### src/rtl/cp_rca_pkg.sv
// -----------------------------------------------------------------------------
// cp_rca_pkg
// Shared definitions for the pipelined ripple-carry adder/subtractor.
//   MODE_ADD / MODE_SUB : encodings of the i_sub operation select
//   cfg_ok()            : legality check of the WIDTH / SEG_W pairing,
//                         used by the top to stop elaboration on a bad pair
// -----------------------------------------------------------------------------
package cp_rca_pkg;

  localparam logic MODE_ADD = 1'b0;
  localparam logic MODE_SUB = 1'b1;

  // WIDTH must split into a whole, non-zero number of SEG_W-bit segments.
  function automatic bit cfg_ok(input int unsigned width, input int unsigned seg_w);
    return (seg_w != 32'd0) && (width >= seg_w) && ((width % seg_w) == 32'd0);
  endfunction

endpackage

### src/rtl/cp_full_add_str.sv
// -----------------------------------------------------------------------------
// cp_full_add_str
// Structural one-bit full adder (gate primitives).
//   i_a, i_b : addend bits
//   i_c      : carry in
//   o_s      : sum bit
//   o_c      : carry out
// -----------------------------------------------------------------------------
module cp_full_add_str (
  input  logic i_a,
  input  logic i_b,
  input  logic i_c,
  output logic o_s,
  output logic o_c
);

  logic w_p;
  logic w_g;
  logic w_t;

  xor u_x_p (w_p, i_a, i_b);
  xor u_x_s (o_s, w_p, i_c);
  and u_a_g (w_g, i_a, i_b);
  and u_a_t (w_t, w_p, i_c);
  or  u_o_c (o_c, w_g, w_t);

endmodule

### src/rtl/cp_rca_seg.sv
// -----------------------------------------------------------------------------
// cp_rca_seg
// Purely combinational SEG_W-bit ripple segment built from cp_full_add_str.
//   i_a, i_b : segment operand slices (i_b already inverted for subtract)
//   i_c      : carry into the segment LSB
//   o_s      : segment sum
//   o_co     : carry out of the segment MSB
//   o_cm     : carry into the segment MSB (overflow detection at the top)
// -----------------------------------------------------------------------------
module cp_rca_seg #(
  parameter int SEG_W = 4
) (
  input  logic [SEG_W-1:0] i_a,
  input  logic [SEG_W-1:0] i_b,
  input  logic             i_c,
  output logic [SEG_W-1:0] o_s,
  output logic             o_co,
  output logic             o_cm
);

  logic [SEG_W:0] w_c;

  assign w_c[0] = i_c;

  for (genvar i = 0; i < SEG_W; i++) begin : g_bit
    cp_full_add_str u_fa (
      .i_a (i_a[i]),
      .i_b (i_b[i]),
      .i_c (w_c[i]),
      .o_s (o_s[i]),
      .o_c (w_c[i+1])
    );
  end

  assign o_co = w_c[SEG_W];
  assign o_cm = w_c[SEG_W-1];

endmodule

### src/rtl/cp_rca_pipe.sv
// -----------------------------------------------------------------------------
// cp_rca_pipe
// Pipelined WIDTH-bit ripple-carry adder/subtractor, one SEG_W-bit segment
// per register stage, valid/ready handshake on both sides, latency NUM_SEG.
//   i_clk, i_rst_n : clock, asynchronous active-low reset
//   i_valid/o_ready: upstream handshake (o_ready = pipeline may advance)
//   i_a, i_b       : operands
//   i_cin          : carry-in (add) / borrow-in (sub)
//   i_sub          : MODE_ADD = A+B+cin, MODE_SUB = A-B-cin
//   o_valid/i_ready: downstream handshake
//   o_s            : sum/difference modulo 2^WIDTH
//   o_cy           : carry out of MSB (not-borrow when subtracting)
//   o_ovf          : two's-complement overflow
// -----------------------------------------------------------------------------
module cp_rca_pipe #(
  parameter int WIDTH = 16,
  parameter int SEG_W = 4
) (
  input  logic             i_clk,
  input  logic             i_rst_n,
  input  logic             i_valid,
  output logic             o_ready,
  input  logic [WIDTH-1:0] i_a,
  input  logic [WIDTH-1:0] i_b,
  input  logic             i_cin,
  input  logic             i_sub,
  output logic             o_valid,
  input  logic             i_ready,
  output logic [WIDTH-1:0] o_s,
  output logic             o_cy,
  output logic             o_ovf
);

  import cp_rca_pkg::*;

  localparam int NUM_SEG = WIDTH / SEG_W;

  if (!cfg_ok(WIDTH, SEG_W)) begin : g_bad_cfg
    $error("cp_rca_pipe: WIDTH must be a non-zero multiple of SEG_W");
  end

  logic             w_adv;
  logic [WIDTH-1:0] w_beff;
  logic             w_ceff;

  // Per-stage inputs: operands still to be summed (next slice at the bottom),
  // incoming carry, partial sum assembled so far and incoming valid.
  logic [WIDTH-1:0] w_a    [NUM_SEG];
  logic [WIDTH-1:0] w_b    [NUM_SEG];
  logic [WIDTH-1:0] w_sp   [NUM_SEG];
  logic             w_c    [NUM_SEG];
  logic             w_vin  [NUM_SEG];
  logic [SEG_W-1:0] w_seg_s  [NUM_SEG];
  logic             w_seg_co [NUM_SEG];
  logic             w_seg_cm [NUM_SEG];

  logic             r_vld [NUM_SEG];
  logic [WIDTH-1:0] r_s   [NUM_SEG];
  logic [WIDTH-1:0] r_a   [NUM_SEG];
  logic [WIDTH-1:0] r_b   [NUM_SEG];
  logic             r_c   [NUM_SEG];
  logic             r_ovf;

  // Subtraction is A + ~B + ~borrow, so only B and the carry-in are bent.
  always_comb begin
    w_beff = i_b;
    w_ceff = i_cin;
    if (i_sub == MODE_SUB) begin
      w_beff = ~i_b;
      w_ceff = ~i_cin;
    end else begin
      w_beff = i_b;
      w_ceff = i_cin;
    end
  end

  // The whole pipe moves as one; a held output freezes every stage.
  assign w_adv   = !r_vld[NUM_SEG-1] || i_ready;
  assign o_ready = w_adv;

  for (genvar k = 0; k < NUM_SEG; k++) begin : g_stage

    if (k == 0) begin : g_src_in
      assign w_a[k]   = i_a;
      assign w_b[k]   = w_beff;
      assign w_c[k]   = w_ceff;
      assign w_sp[k]  = {WIDTH{1'b0}};
      assign w_vin[k] = i_valid;
    end else begin : g_src_prev
      assign w_a[k]   = r_a[k-1];
      assign w_b[k]   = r_b[k-1];
      assign w_c[k]   = r_c[k-1];
      assign w_sp[k]  = r_s[k-1];
      assign w_vin[k] = r_vld[k-1];
    end

    cp_rca_seg #(.SEG_W(SEG_W)) u_seg (
      .i_a  (w_a[k][SEG_W-1:0]),
      .i_b  (w_b[k][SEG_W-1:0]),
      .i_c  (w_c[k]),
      .o_s  (w_seg_s[k]),
      .o_co (w_seg_co[k]),
      .o_cm (w_seg_cm[k])
    );

    // Stage register: merge this slice into the partial sum and shift the
    // remaining operand bits down so the next stage always reads bit 0 up.
    always_ff @(posedge i_clk or negedge i_rst_n) begin
      if (!i_rst_n) begin
        r_vld[k] <= 1'b0;
        r_s[k]   <= {WIDTH{1'b0}};
        r_a[k]   <= {WIDTH{1'b0}};
        r_b[k]   <= {WIDTH{1'b0}};
        r_c[k]   <= 1'b0;
      end else if (w_adv) begin
        r_vld[k] <= w_vin[k];
        r_s[k]   <= w_sp[k] | (WIDTH'(w_seg_s[k]) << (k * SEG_W));
        r_a[k]   <= w_a[k] >> SEG_W;
        r_b[k]   <= w_b[k] >> SEG_W;
        r_c[k]   <= w_seg_co[k];
      end
    end
  end

  // Overflow only exists at the top segment, where the MSB carries are seen.
  always_ff @(posedge i_clk or negedge i_rst_n) begin
    if (!i_rst_n) begin
      r_ovf <= 1'b0;
    end else if (w_adv) begin
      r_ovf <= w_seg_cm[NUM_SEG-1] ^ w_seg_co[NUM_SEG-1];
    end
  end

  assign o_valid = r_vld[NUM_SEG-1];
  assign o_s     = r_s[NUM_SEG-1];
  assign o_cy    = r_c[NUM_SEG-1];
  assign o_ovf   = r_ovf;

endmodule

### config.mk
export PLATFORM = asap7
export DESIGN_NAME = cp_rca_pipe
export DESIGN_NICKNAME = d
export VERILOG_FILES = /design/src/rtl/cp_rca_pkg.sv /design/src/rtl/cp_full_add_str.sv /design/src/rtl/cp_rca_seg.sv /design/src/rtl/cp_rca_pipe.sv
export SDC_FILE = /design/constraint.sdc
export NUM_CORES = 1
export LEC_CHECK = 0
export ABC_CLOCK_PERIOD_IN_PS = 1070
export BUFFER_PORTS_ARGS = -buffer_cell BUFx2_ASAP7_75t_R
export CORE_MARGIN = 1
export CORE_UTILIZATION = 45
export CORNER = WC
export DETAILED_ROUTE_END_ITERATION = 10
export GPL_TIMING_DRIVEN = 0
export PLACE_DENSITY = 0.76
export SETUP_SLACK_MARGIN = 15.0
export SLEW_MARGIN = 20
export SYNTH_ARGS = -nofsm -noshare
export SYNTH_HDL_FRONTEND = slang
export SYNTH_SLANG_ARGS = --single-unit
### constraint.sdc
# times in ps, capacitances in fF
create_clock -name i_clk -period 1070 [get_ports i_clk]
set_clock_uncertainty 20 [all_clocks]
set_input_delay 107 -clock i_clk [delete_from_list [all_inputs] [get_ports i_clk]]
set_output_delay 107 -clock i_clk [all_outputs]
set_load 2 [all_outputs]
==> Word-level counts from Yosys, hierarchy flattened <==
Index checks and enable logic that the tools add are counted.
{ "word_totals": {"regBits": 109, "inputBits": 38, "output_inout_bits": 20, "wordCells": 109} }
{ "classes": {"muxes": 2, "bitwise_logic": 86, "reduce_logical": 2} }
{ "ops": {"columns": ["operator", "count"], "rows": [
  ["$xor A1 B1 Y1", 33],
  ["$and A1 B1 Y1", 32],
  ["$mux W16", 1],
  ["$not A16 Y16", 1],
  ["$or A1 B1 Y1", 16],
  ["$or A16 B12 Y16", 1],
  ["$or A16 B16 Y16", 1],
  ["$or A4 B8 Y8", 1],
  ["$logic_not A1 Y1", 1],
  ["$logic_or A1 B1 Y1", 1],
  ["$mux W1", 1],
  ["$not A1 Y1", 1]
]} }

==> Depth between registers and ports, before layout <==
Gate-level depths: netlist of run 1.
{ "logic_depth": {"word_depth": 11, "mapped_depth": 11} }

==> Hierarchy <==
From an unflattened synthesis of run 1, not the netlist that was laid out.
{ "unflattened": {"cells_unflattened": 476, "area_unflattened_um2": 72.958} }
{ "by_module_without_submodules": {"columns": ["module", "n_inst", "cells_per_inst", "area_per_inst_um2"], "rows": [
  ["cp_rca_pipe", 1, 428, 67.360],
  ["cp_full_add_str", 16, 3, 0.350]
]} }

==> Worst setup path after synthesis of run 1 <==
OpenSTA, ideal clock, no wires.
{ "synth_path": {"path_kind": "in2reg", "start": "input port i_sub", "end": "register r_s[51] (netlist bit)", "setup_ps": 34.8, "arrival_ps": 541.2, "required_ps": 1015.2, "slack_ps": 474.0, "stages": 11, "path_cell_list": "BUFx3 > BUFx3 > XOR2x2 > FAx1 > INVx1 > FAx1 > INVx1 > FAx1 > FAx1 > OA21x2 > AO21x1"} }
{ "synth_via": {"elab_chain_cells": 9, "word_cells_on_any_way": 16} }
{ "synth_rtl": {"columns": ["element", "line_no", "rtl"], "rows": [
  ["start, declared", "cp_rca_pipe.sv:26", "input logic i_sub,"],
  ["$mux W16", "cp_rca_pipe.sv:68", "if (i_sub == MODE_SUB) begin"],
  ["$xor A1 B1 Y1", "cp_full_add_str.sv:21", "xor u_x_p (w_p, i_a, i_b);"],
  ["$and A1 B1 Y1", "cp_full_add_str.sv:24", "and u_a_t (w_t, w_p, i_c);"],
  ["$or A1 B1 Y1", "cp_full_add_str.sv:25", "or u_o_c (o_c, w_g, w_t);"],
  ["$and A1 B1 Y1", "cp_full_add_str.sv:24", null],
  ["$or A1 B1 Y1", "cp_full_add_str.sv:25", null],
  ["$and A1 B1 Y1", "cp_full_add_str.sv:24", null],
  ["$or A1 B1 Y1", "cp_full_add_str.sv:25", null],
  ["$xor A1 B1 Y1 (*)", "cp_full_add_str.sv:22", "xor u_x_s (o_s, w_p, i_c);"],
  ["net g_stage[0].u_seg.g_bit[3].u_fa.o_s", "cp_full_add_str.sv:13", "output logic o_s,"],
  ["end signal, assigned by index", "cp_rca_pipe.sv:111", "r_s[k] <= {WIDTH{1'b0}};"],
  ["end signal, assigned by index", "cp_rca_pipe.sv:117", "r_s[k] <= w_sp[k] | (WIDTH'(w_seg_s[k]) << (k * SEG_W));"],
  ["end, declared", "cp_rca_pipe.sv:58", "logic [WIDTH-1:0] r_s [NUM_SEG];"]
]} }
Mark *: on every way through the listed nets, which the timed path passes. The rest lies on a longest branch.
A chain may end at the register's enable or synchronous reset.

==> Final worst setup path of run 1 <==
{ "layout_path": {"start": "register r_b[16] (netlist bit)", "end": "register r_s, in the netlist o_s[15]"} }
{ "layout_via": {"elab_chain_cells": 9, "word_cells_on_any_way": 10} }
{ "layout_rtl": {"columns": ["element", "line_no", "rtl"], "rows": [
  ["start, declared", "cp_rca_pipe.sv:60", "logic [WIDTH-1:0] r_b [NUM_SEG];"],
  ["start signal, assigned by index", "cp_rca_pipe.sv:113", "r_b[k] <= {WIDTH{1'b0}};"],
  ["start signal, assigned by index", "cp_rca_pipe.sv:119", "r_b[k] <= w_b[k] >> SEG_W;"],
  ["$xor A1 B1 Y1", "cp_full_add_str.sv:21", null],
  ["$and A1 B1 Y1", "cp_full_add_str.sv:24", null],
  ["$or A1 B1 Y1 (*)", "cp_full_add_str.sv:25", null],
  ["$and A1 B1 Y1 (*)", "cp_full_add_str.sv:24", null],
  ["$or A1 B1 Y1 (*)", "cp_full_add_str.sv:25", null],
  ["$and A1 B1 Y1 (*)", "cp_full_add_str.sv:24", null],
  ["$or A1 B1 Y1 (*)", "cp_full_add_str.sv:25", null],
  ["$xor A1 B1 Y1 (*)", "cp_full_add_str.sv:22", null],
  ["$or A16 B16 Y16 (*)", "cp_rca_pipe.sv:117", null]
]} }
Mark *: on every way between the ends. The rest lies on a longest branch, timed or not.

==> summary.txt, run 1 <==
Placement
  • Detailed placer's ending HPWL: 980 microns
  • Placed Cells: 689
  • GPL Wtd Cong: 0.555
  • Port bufs: 55

Route
  • Via count: 4423
  • Wire per inst: 1.76 microns
  • WL final: 1.24 mm
  • Number of routed nets with antenna violations: 0
  • DRC viols: 0
  • DRT Pass-1 Iters: 4
  • Iter 0 DRT Violations: 64
  • Drt via density: 6.28

Global routing
  • Grt total ovfl: 0
  • First-pass GRT wire length: 2.02 mm
  • Pin count of the biggest net entering global routing: 41
  • Vias in the first global route: 4111
  • M4 Resource Use GR: 1.94%
  • M3 Usage GRT: 14.8%
  • Most Crowded Layer GR: M2
  • Overall global routing resource usage: 7.49%
  • M2 Resource Use GR: 17.4%

Critical path
  • Cells along the critical path: INVx1 > FAx1 > INVx1 > FAx1 > INVx1 > FAx1 > INVx1 > FAx1 > OAI21x1 > OA21x2
  • Worst setup EP type: flip-flop
  • Crit-path slowest cell: FAx1
  • FF-to-FF setup slack: 542 ps
  • Nature of the critical path startpoint: flip-flop
  • Critical path class: flip-flop to flip-flop
  • R2R depth: 10
  • CP arrival: 575 ps
  • Slowest stage delay, CP: 97 ps
  • Max FO, Critical Path: 2
  • Worst R2R End: o_s[15]$_DFFE_PN0P_
  • WP data required: 1117 ps
  • Crit Reg-Reg Startpoint: r_b[16]$_DFFE_PN0P_

Timing
  • Final Setup Violations: 0
  • Fin Setup TNS: 0 ps
  • Slew headroom: 66.1%
  • Unrepaired setup endpoints after global routing: false
  • Final min period: 528 ps
  • Worst-Margin Slew: 109 ps
  • F_max: 1890 MHz
  • Hold Vio Cnt, Final: 0
  • Tcrit/Tclk final: 49.3%
  • Fin. max-slew vios: 0

CTS
  • Clk slew on worst S/H paths: 39 ps
  • Deepest clock path buffer count: 2
  • Worst skew pair latency: 93 ps
  • Total CTS buffers: 9
  • Root Buffer: BUFx4
  • H-tree Lvls: 3
  • CTS Sinks: 97
  • CTS tree: built

Logic synthesis
  • Synthesis-stage register bit count: 97
  • Post-synthesis sequential area ratio: 52.2%
  • Syn Inst Count: 444
  • Unique masters post-synth: 17
  • Post-Syn Area: 70.5 sq um
  • Syn Area/Cell: 0.159 sq um
  • Synth Warn #: 1

Floorplanning
  • Boundary Pins: 58
  • Core Box Area: 155 sq um
  • Row cnt: 46
  • Die height: 14.5 microns
  • Initial core utilization: 45.5%
  • Die ar.: 211 sq um
  • Die W: 14.5 microns

Final layout
  • Layout Cells excl Fill: 704
  • Post-layout nets: 663
  • Antenna diodes: 0
  • Share of post-route cells with drive strength above 1: 36.6%
  • Most frequent cells in the layout: DFFASRHQNx1 (97), TIEHIx1 (97), BUFx2 (91)
  • Filler Cell Count: 780
  • Layout area overhead: 18.5%

Hold path
  • Hold WC Path Type: primary input to async pin

Status
  • Status: finished clean

Power
  • Worst VDD drop: 0.00115 V
  • Leak pwr: 0.683 uW
  • Power Density: 4640 nW/um^2

Flow run
  • Max_cap viols: 0
==> layer usage <==
metal | vias up | routed length, microns
M1 | 1607 | -
M2 | 2542 | 458
M3 | 237 | 615
M4 | 37 | 125
M5 | 0 | 40
M6 | 0 | 0
M7 | - | 0
==> what timing repair did <==
item | 4_1_cts | 5_1_grt
hold buffers | 1 | 0
gates resized for setup | 0 | 0
setup buffers | 0 | 0
hold endpoints to repair | 20 | 0
setup endpoints to repair | 0 | 0
==> critical path, delay by kind of cell (launching register included) <==
| kind | cells | cell delay, ps |
|---|---|---|
| adder cells (fa/ha/maj) | 4 | 220 |
| buffers and inverters | 4 | 119 |
| flip-flops | 1 | 88 |
| AO/OA/AOI/OAI | 2 | 54 |
==> state kept, by name, summed over array words and instances (netlist names) <==
| signal | cells |
|---|---|
| r_a | 24 |
| r_b | 24 |
| r_s | 24 |
| o_s | 16 |
| r_c | 3 |
| r_vld | 3 |
| o_cy | 1 |
| o_ovf | 1 |
| o_valid | 1 |
==> how the worst max path moves through the flow <==
| stage | from | endpoint | slack [ps] | cells past startpoint |
|---|---|---|---|---|
| floorplan | i_sub | r_s[51]$_DFFE_PN0P_ | 474 | 11 |
| global placement | i_sub | r_s[51]$_DFFE_PN0P_ | 452 | 11 |
| detailed placement | i_sub | r_s[51]$_DFFE_PN0P_ | 441 | 11 |
| CTS | r_b[16]$_DFFE_PN0P_ | o_s[15]$_DFFE_PN0P_ | 536 | 10 |
| global route | r_b[16]$_DFFE_PN0P_ | o_s[15]$_DFFE_PN0P_ | 514 | 10 |
| finish | r_b[16]$_DFFE_PN0P_ | o_s[15]$_DFFE_PN0P_ | 542 | 10 |
==> cell families after synthesis <==
family | share of synthesized area [%]
other | 0.0620
DFF | 52.2
buffers and inverters | 9.82
adders and majority gates | 4.63
and+or+nand+nor | 1.94
xor gates and xnor gates | 4.10
AOI/OAI and AO/OA | 27.3
==> synthesized netlist by cell type <==
library cell,count,area (sq um)
XOR2x2,4,0.642
INVx1,68,2.97
OA21x2,83,8.47
AO21x1,15,1.31
NOR2x2,1,0.146
XNOR2x2,14,2.25
BUFx3,15,1.31
BUFx4f,2,0.233
OAI21x1,48,5.60
AOI21x1,33,3.85
OR3x1,13,1.14
DFFASRHQNx1,97,36.8
BUFx2,32,2.33
FAx1,16,3.27
TIEHIx1,1,0.0437
NAND2x1,1,0.0875
INVx3,1,0.0729
==> cell type report <==
class	instances	area, sq um	share of cell area [%]
flip-flops and latches	97	36.8	44.0
tie cells	97	4.24	5.08
well taps	92	2.68	3.21
plain buffers	49	3.88	4.64
inverters	69	3.05	3.65
repair buffers	58	4.77	5.71
clock buffers	14	1.41	1.69
multi-input cells	228	26.8	32.0
==> through the flow <==
step | area [sq um] | utilization [%] | hold WS [ps] | total power (uW) | setup slack (ps)
finish | 83.6 | 53.9 | 12.6 | 388 | 542
global route | 83.6 | 53.9 | 8.22 | 403 | 514
CTS | 83.6 | 53.9 | 13.6 | 389 | 536
detailed placement | 82.1 | 53.0 | 64.6 | 349 | 441
global placement | 81.4 | 52.5 | 62.8 | 345 | 452
floorplan | 74.7 | - | 58.8 | 317 | 474
==> report_power, final <==
part	internal, uW	switching, uW
Combinational	90.7	92.9
Sequential	139	22.0
Clock	17.8	24.9
Total	247	140
(Power assumes the default switching activity.)
==> inputs of run 2 (changes only) <==
ABC_CLOCK_PERIOD_IN_PS = 433   (was 1070)
PLACE_DENSITY = 0.78   (was 0.76)
clock period = 433 ps   (was 1070 ps; I/O delays follow)
==> run 2 against run 1 <==
The run now ends with negative setup slack unresolved. First-iteration DRC count grew 25%. Via count grew 8.0%. Hold slack lost 7.4 ps. Die area is the same. Final cell count grew 13%. Register-to-register slack lost 600 ps. Routed wire length grew 6.2%. Largest cell class unchanged.
==> summary.txt, run 2 (same netlist as run 1, synthesis figures left out) <==
Final layout
  • Share of post-route cells with drive strength above 1: 45.8% (was 36.6%)
  • Top Registers: r_a: 24 flops, r_b: 24 flops, r_s: 24 flops (unchanged)
  • Layout area overhead: 29.8% (was 18.5%)
  • Multi-input gate area: 26.8 sq um (unchanged)
  • Leading cell type in the layout, fill and taps excluded: BUFx2
  • FF+latch area: 36.8 sq um (unchanged)
  • Antenna diodes: 0 (unchanged)
  • Most frequent cells in the layout: BUFx2 (176), DFFASRHQNx1 (97), TIEHIx1 (97) (was DFFASRHQNx1 (97), TIEHIx1 (97), BUFx2 (91))
  • Filler Cell Count: 788 (was 780)
  • Layout Cells excl Fill: 795 (was 704)
  • Post-layout nets: 752 (was 663)

Placement
  • Detailed placer's ending HPWL: 979 microns (was 980 microns)
  • GPL Wtd Cong: 0.571 (was 0.555)
  • Port bufs: 55 (unchanged)
  • DP Worst Slack: -84.4 ps (was 441 ps)
  • Placed Cells: 690 (was 689)

Status
  • Failing checks: negative setup slack
  • Status: complete, but fails checks (was finished clean)

Timing
  • F_max: 2020 MHz (was 1890 MHz)
  • Worst-Margin Slew: 109 ps (about the same)
  • Fin. max-slew vios: 0 (unchanged)
  • Final min period: 495 ps (was 528 ps)
  • Slew headroom: 66.1% (about the same)
  • Tcrit/Tclk final: 114% (was 49.3%)
  • Final WS setup: -62.2 ps (was 542 ps)
  • Final Setup Violations: 5 (was 0)
  • Unrepaired setup endpoints after global routing: true (was false)
  • Hold Vio Cnt, Final: 0 (unchanged)

Power
  • Power Density: 11200 nW/um^2 (was 4640 nW/um^2)
  • Leak pwr: 0.806 uW (was 0.683 uW)
  • Worst VDD drop: 0.00311 V (was 0.00115 V)

Route
  • DRT Pass-1 Iters: 4 (unchanged)
  • Drt via density: 6.01 (was 6.28)
  • DRC viols: 0 (unchanged)
  • Iter 0 DRT Violations: 80 (was 64)
  • Number of routed nets with antenna violations: 0 (unchanged)
  • Wire per inst: 1.66 microns (was 1.76 microns)
  • WL final: 1.32 mm (was 1.24 mm)
  • Via count: 4775 (was 4423)

Critical path
  • WP data required: 475 ps (was 1117 ps)
  • Worst setup EP type: flip-flop (unchanged)
  • Nature of the critical path startpoint: flip-flop (unchanged)
  • Max FO, Critical Path: 2 (unchanged)
  • CP arrival: 537 ps (was 575 ps)
  • Critical path class: flip-flop to flip-flop (unchanged)

Global routing
  • Pin count of the biggest net entering global routing: 32 (was 41)
  • Vias in the first global route: 4706 (was 4111)
  • Overall global routing resource usage: 8.16% (was 7.49%)
  • First-pass GRT wire length: 2.21 mm (was 2.02 mm)
  • Grt total ovfl: 0 (unchanged)

CTS
  • Root Buffer: BUFx4 (unchanged)
  • Deepest clock path buffer count: 2 (unchanged)
  • H-tree Lvls: 3 (unchanged)
  • Clk slew on worst S/H paths: 40 ps (was 39 ps)
  • CTS Sinks: 97 (unchanged)
  • Worst skew pair latency: 94 ps (was 93 ps)
  • CTS tree: built (unchanged)
  • Total CTS buffers: 9 (unchanged)

Floorplanning
  • Core Box Area: 155 sq um (unchanged)
  • Initial core utilization: 45.5% (unchanged)
  • Row cnt: 46 (unchanged)
  • Die W: 14.5 microns (unchanged)
  • Die ar.: 211 sq um (unchanged)
  • Die height: 14.5 microns (unchanged)
  • Boundary Pins: 58 (unchanged)

Flow run
  • Max_cap viols: 0 (unchanged)

Hold path
  • Hold WC Path Type: primary input to flip-flop (was primary input to async pin)
## run 2: cell types whose count changed in the layout (fill, tap and decap cells not counted), sizes merged
cell and change:
BUF +91
## run 2: critical path, stage by stage, from the launching register on
cell and delay [ps]:
DFFASRHQNx1 94, INVx2 21, FAx1 36, INVx1 27, FAx1 34, INVx1 27, FAx1 44, INVx1 31
FAx1 45, XNOR2x2 66, OAI21x1 17
## run 2: stage by stage
| stage | power, uW | instance area (sq um) | hold slack [ps] | TNS, ps | utilization (%) |
|---|---|---|---|---|---|
| 2_1_floorplan | 783 | 75.1 | -4.95 | -230 | - |
| 5_1_grt | 1060 | 91.5 | 2.32 | -435 | 59.1 |
| 4_1_cts | 1030 | 91.6 | 1.45 | -299 | 59.1 |
| 3_3_place_gp | 852 | 81.8 | 62.6 | -390 | 52.8 |
| 6_report | 1020 | 91.5 | 5.26 | -254 | 59.1 |
| 3_5_place_dp | 863 | 82.8 | 25.7 | -437 | 53.4 |
## run 2: layer usage
layer  global-route usage [%]  vias up  wire length [microns]
M1                          -     1787                      -
M2                       17.9     2670                    448
M3                       17.4      281                    698
M4                       1.77       37                    129
M5                       2.62        0                     39
M6                          0        0                      0
M7                          0        -                      0
## run 2: path summary, 6_finish.rpt
check / start / endpoint / slack [ps] / cells past startpoint
min: i_a[6] / r_a[50]$_DFFE_PN0P_ / 5 / 4
max: r_a[16]$_DFFE_PN0P_ / o_ovf$_DFFE_PN0P_ / -62 / 10
max in group asynchronous: i_rst_n / r_a[48]$_DFFE_PN0P_ / 227 / 7
min reg2reg: r_vld[2]$_DFFE_PN0P_ / r_vld[2]$_DFFE_PN0P_ / 64 / 1
max reg2reg: r_a[16]$_DFFE_PN0P_ / o_ovf$_DFFE_PN0P_ / -62 / 10
min in group asynchronous: i_rst_n / r_a[54]$_DFFE_PN0P_ / 21 / 5
## run 2: repair_timing
action | 4_1_cts | 5_1_grt
hold buffers | 74 | 2
endpoints found under the setup margin | 10 | 13
setup buffers | 11 | 4
resized for setup | 11 | 2
pin swaps | 2 | 7
endpoints found under the hold margin | 64 | 6
## run 2: final cells by class
class	count	area share (%)
flip-flops and latches	97	40.2
multi-input cells	228	29.2
repair buffers	149	12.8
tie cells	97	4.64
plain buffers	47	4.49
inverters	69	3.46
well taps	92	2.93
clock buffers	16	2.21
## run 2: where the power goes
| part | switching, uW | total, uW | internal [uW] |
|---|---|---|---|
| Combinational | 240 | 493 | 253 |
| Sequential | 56.4 | 399 | 343 |
| Clock | 63.8 | 131 | 67.5 |
==> inputs of run 3 (changes only) <==
ABC_AREA = 1   (was unset)
==> run 3 against run 2 <==
The flow still finishes with violations (negative setup slack). Final cell count is 3.3% higher. Power is 3.7% lower. Critical path type unchanged. Sequential power is 3% lower. Critical endpoint unchanged. Largest cell class unchanged.
==> summary.txt, run 3 <==
Critical path
  • Critical path class: flip-flop to flip-flop (unchanged)
  • CP arrival: 541 ps (was 537 ps)
  • WP data required: 480 ps (was 475 ps)
  • Worst setup EP type: flip-flop (unchanged)
  • FF-to-FF setup slack: -62 ps (about the same)
  • Nature of the critical path startpoint: flip-flop (unchanged)
  • Max FO, Critical Path: 2 (unchanged)

Final layout
  • Layout Cells excl Fill: 821 (was 795)
  • Post-layout nets: 778 (was 752)
  • Top Registers: r_a: 24 flops, r_b: 24 flops, r_s: 24 flops (unchanged)
  • Antenna diodes: 0 (unchanged)
  • Final core occ: 59.4% (was 59.1%)
  • Share of post-route cells with drive strength above 1: 32.0% (was 45.8%)
  • Layout area overhead: 28.4% (was 29.8%)
  • Most frequent cells in the layout: BUFx2 (165), OAI21x1 (111), DFFASRHQNx1 (97), TIEHIx1 (97), INVx1 (93) (was BUFx2 (176), DFFASRHQNx1 (97), TIEHIx1 (97))
  • Leading cell type in the layout, fill and taps excluded: BUFx2 (unchanged)
  • Final Cell Area: 93.2 sq um (was 91.5 sq um)

Floorplanning
  • Boundary Pins: 58 (unchanged)
  • Die ar.: 216 sq um (was 211 sq um)
  • Initial core utilization: 46.3% (was 45.5%)
  • Row cnt: 46 (unchanged)
  • Die W: 14.7 microns (was 14.5 microns)
  • Die height: 14.7 microns (was 14.5 microns)
  • Core Box Area: 157 sq um (was 155 sq um)

Placement
  • Placed Cells: 712 (was 690)
  • DP Worst Slack: -116 ps (was -84.4 ps)
  • Port bufs: 55 (unchanged)
  • Detailed placer's ending HPWL: 878 microns (was 979 microns)
  • Post-DP Area: 84.8 sq um (was 82.8 sq um)
  • GPL Wtd Cong: 0.542 (was 0.571)

Route
  • Iter 0 DRT Violations: 86 (was 80)
  • DRT Pass-1 Iters: 4 (unchanged)
  • Via count: 4508 (was 4775)
  • WL final: 1.21 mm (was 1.32 mm)
  • M2 WL: 424 microns (was 448 microns)
  • Drt via density: 5.49 (was 6.01)
  • DRC viols: 0 (unchanged)
  • M4 WL post-DR: 101 microns (was 129 microns)
  • DR top layer: M5 (unchanged)
  • Wire per inst: 1.47 microns (was 1.66 microns)
  • Number of routed nets with antenna violations: 0 (unchanged)
  • M3 WL post-DR: 638 microns (was 698 microns)

Timing
  • Final WS setup: -61.6 ps (was -62.2 ps)
  • Worst-Margin Slew: 149 ps (was 109 ps)
  • Hold Vio Cnt, Final: 0 (unchanged)
  • Fin. max-slew vios: 0 (unchanged)
  • Final min period: 495 ps (about the same)
  • Final Setup Violations: 5 (unchanged)
  • F_max: 2020 MHz (about the same)
  • Unrepaired setup endpoints after global routing: true (unchanged)
  • Tcrit/Tclk final: 114% (about the same)
  • Slew headroom: 53.4% (was 66.1%)
  • Fin Setup TNS: -240 ps (was -254 ps)

Global routing
  • Pin count of the biggest net entering global routing: 29 (was 32)
  • Grt total ovfl: 0 (unchanged)
  • First-pass GRT wire length: 2.07 mm (was 2.21 mm)
  • Vias in the first global route: 4400 (was 4706)
  • Overall global routing resource usage: 7.50% (was 8.16%)

Logic synthesis
  • Post-synthesis sequential area ratio: 50.7% (was 52.2%)
  • Largest cells by area after synthesis: DFFASRHQNx1 (51%), OAI21x1 (18%), NAND2x1 (9.9%), INVx1 (6.0%), FAx1 (4.5%) (was DFFASRHQNx1 (52%), OA21x2 (12%), OAI21x1 (7.9%), AOI21x1 (5.5%), FAx1 (4.6%))
  • Syn Area/Cell: 0.156 sq um (was 0.159 sq um)
  • Ys flop type: DFFASRHQNx1 (unchanged)
  • Synthesis-stage register bit count: 97 (unchanged)
  • Synth area leader: DFFASRHQNx1 (unchanged)
  • Ys async rst share: 100% (unchanged)
  • Count leader, synth: OAI21x1 (was DFFASRHQNx1)
  • Post-Syn Area: 72.6 sq um (was 70.5 sq um)
  • Yosys top cell area share: 50.7% (was 52.2%)
  • Unique masters post-synth: 15 (was 17)
  • Synth Warn #: 1 (unchanged)
  • Syn Inst Count: 466 (was 444)
  • Synth cell count leaders: OAI21x1 (111), INVx1 (99), DFFASRHQNx1 (97) (was DFFASRHQNx1 (97), OA21x2 (83), INVx1 (68))

Power
  • Leak pwr: 0.834 uW (was 0.806 uW)
  • Worst VDD drop: 0.00291 V (was 0.00311 V)
  • Power Density: 10600 nW/um^2 (was 11200 nW/um^2)

CTS
  • H-tree Lvls: 3 (unchanged)
  • Clk slew on worst S/H paths: 43 ps (was 40 ps)
  • CTS Sinks: 97 (unchanged)
  • Total CTS buffers: 9 (unchanged)
  • Deepest clock path buffer count: 2 (unchanged)
  • Worst skew pair latency: 95 ps (was 94 ps)
  • CTS tree: built (unchanged)
  • Root Buffer: BUFx4 (unchanged)

Status
  • Status: complete, but fails checks (unchanged)
  • Failing checks: negative setup slack (unchanged)

Flow run
  • Max_cap viols: 0 (unchanged)

Hold path
  • Hold WC Path Type: primary input to flip-flop (unchanged)
-- run 3: cell types whose count changed after synthesis, sizes merged --
cell / previous run / this run
OA21: 83 / 0
NAND2: 1 / 82
OAI21: 48 / 111
AOI21: 33 / 0
INV: 69 / 100
AO21: 15 / 0
OR3: 13 / 0
BUF: 49 / 40
-- run 3: repair_timing --
item	in CTS	in global routing
gates resized for setup	5	2
hold buffers	79	0
pin swaps	14	8
setup buffers	12	4
endpoints found under the setup margin	11	14
endpoints found under the hold margin	99	0
-- run 3: cell type report --
type,count,area [sq um]
Fill cell,733,63.7
Tap cell,92,2.68
Inverter,100,4.52
Clock inverter,4,0.306
Buffer,38,4.91
Timing Repair Buffer,153,11.9
Multi-Input combinational cell,228,26.4
Tie cell,97,4.24
Sequential cell,97,36.8
Clock buffer,12,1.44
-- run 3: path summary, 6_finish.rpt --
check                               startpoint                   to  depth (start not counted)
hold reg to reg            r_s[19]$_DFFE_PN0P_   o_s[3]$_DFFE_PN0P_                          1
setup / recovery            r_c[1]$_DFFE_PN0P_    o_ovf$_DFFE_PN0P_                         10
min in group asynchronous              i_rst_n  r_a[48]$_DFFE_PN0P_                          4
max in group asynchronous              i_rst_n  r_s[50]$_DFFE_PN0P_                          6
setup reg to reg            r_c[1]$_DFFE_PN0P_    o_ovf$_DFFE_PN0P_                         10
hold / removal                          i_a[2]  r_s[50]$_DFFE_PN0P_                          4
-- run 3: logic make-up after synthesis --
logic type / after synthesis / synth area share [%]
AOI/OAI and AO/OA: 111 / 17.8
xor gates and xnor gates: 18 / 3.98
and+or+nand+nor: 83 / 10.1
adders and majority gates: 16 / 4.50
other: 1 / 0.0603
buffers and inverters: 140 / 12.9
DFF: 97 / 50.7
-- run 3: worst max-delay path, cell delays in order, from the launching register on --
cell	delay, ps
DFFASRHQNx1	94
INVx2	21
FAx1	31
INVx1	26
FAx1	33
INVx1	26
FAx1	49
INVx1	34
FAx1	47
XNOR2x2	66
OAI21x1	17
-- run 3: per-stage QoR --
step / hold WS, ps / power (uW)
final: 3.95 / 986
after global routing: 0.177 / 1030
after CTS: 1.44 / 983
after detailed placement: 33.6 / 843
after global placement: 50.6 / 834
after floorplan: -4.95 / 766
-- run 3: report_power, final --
group | total [uW] | switching [uW] | internal, uW
Sequential | 388 | 50.8 | 337
Clock | 117 | 66.3 | 50.7
Combinational | 481 | 267 | 213
-- run 3: routing by layer --
layer	vias up	GRT usage [%]
M4	42	1.79
M7	-	0
M3	206	15.7
M6	0	0
M2	2501	16.4
M1	1759	-
M5	0	2.81
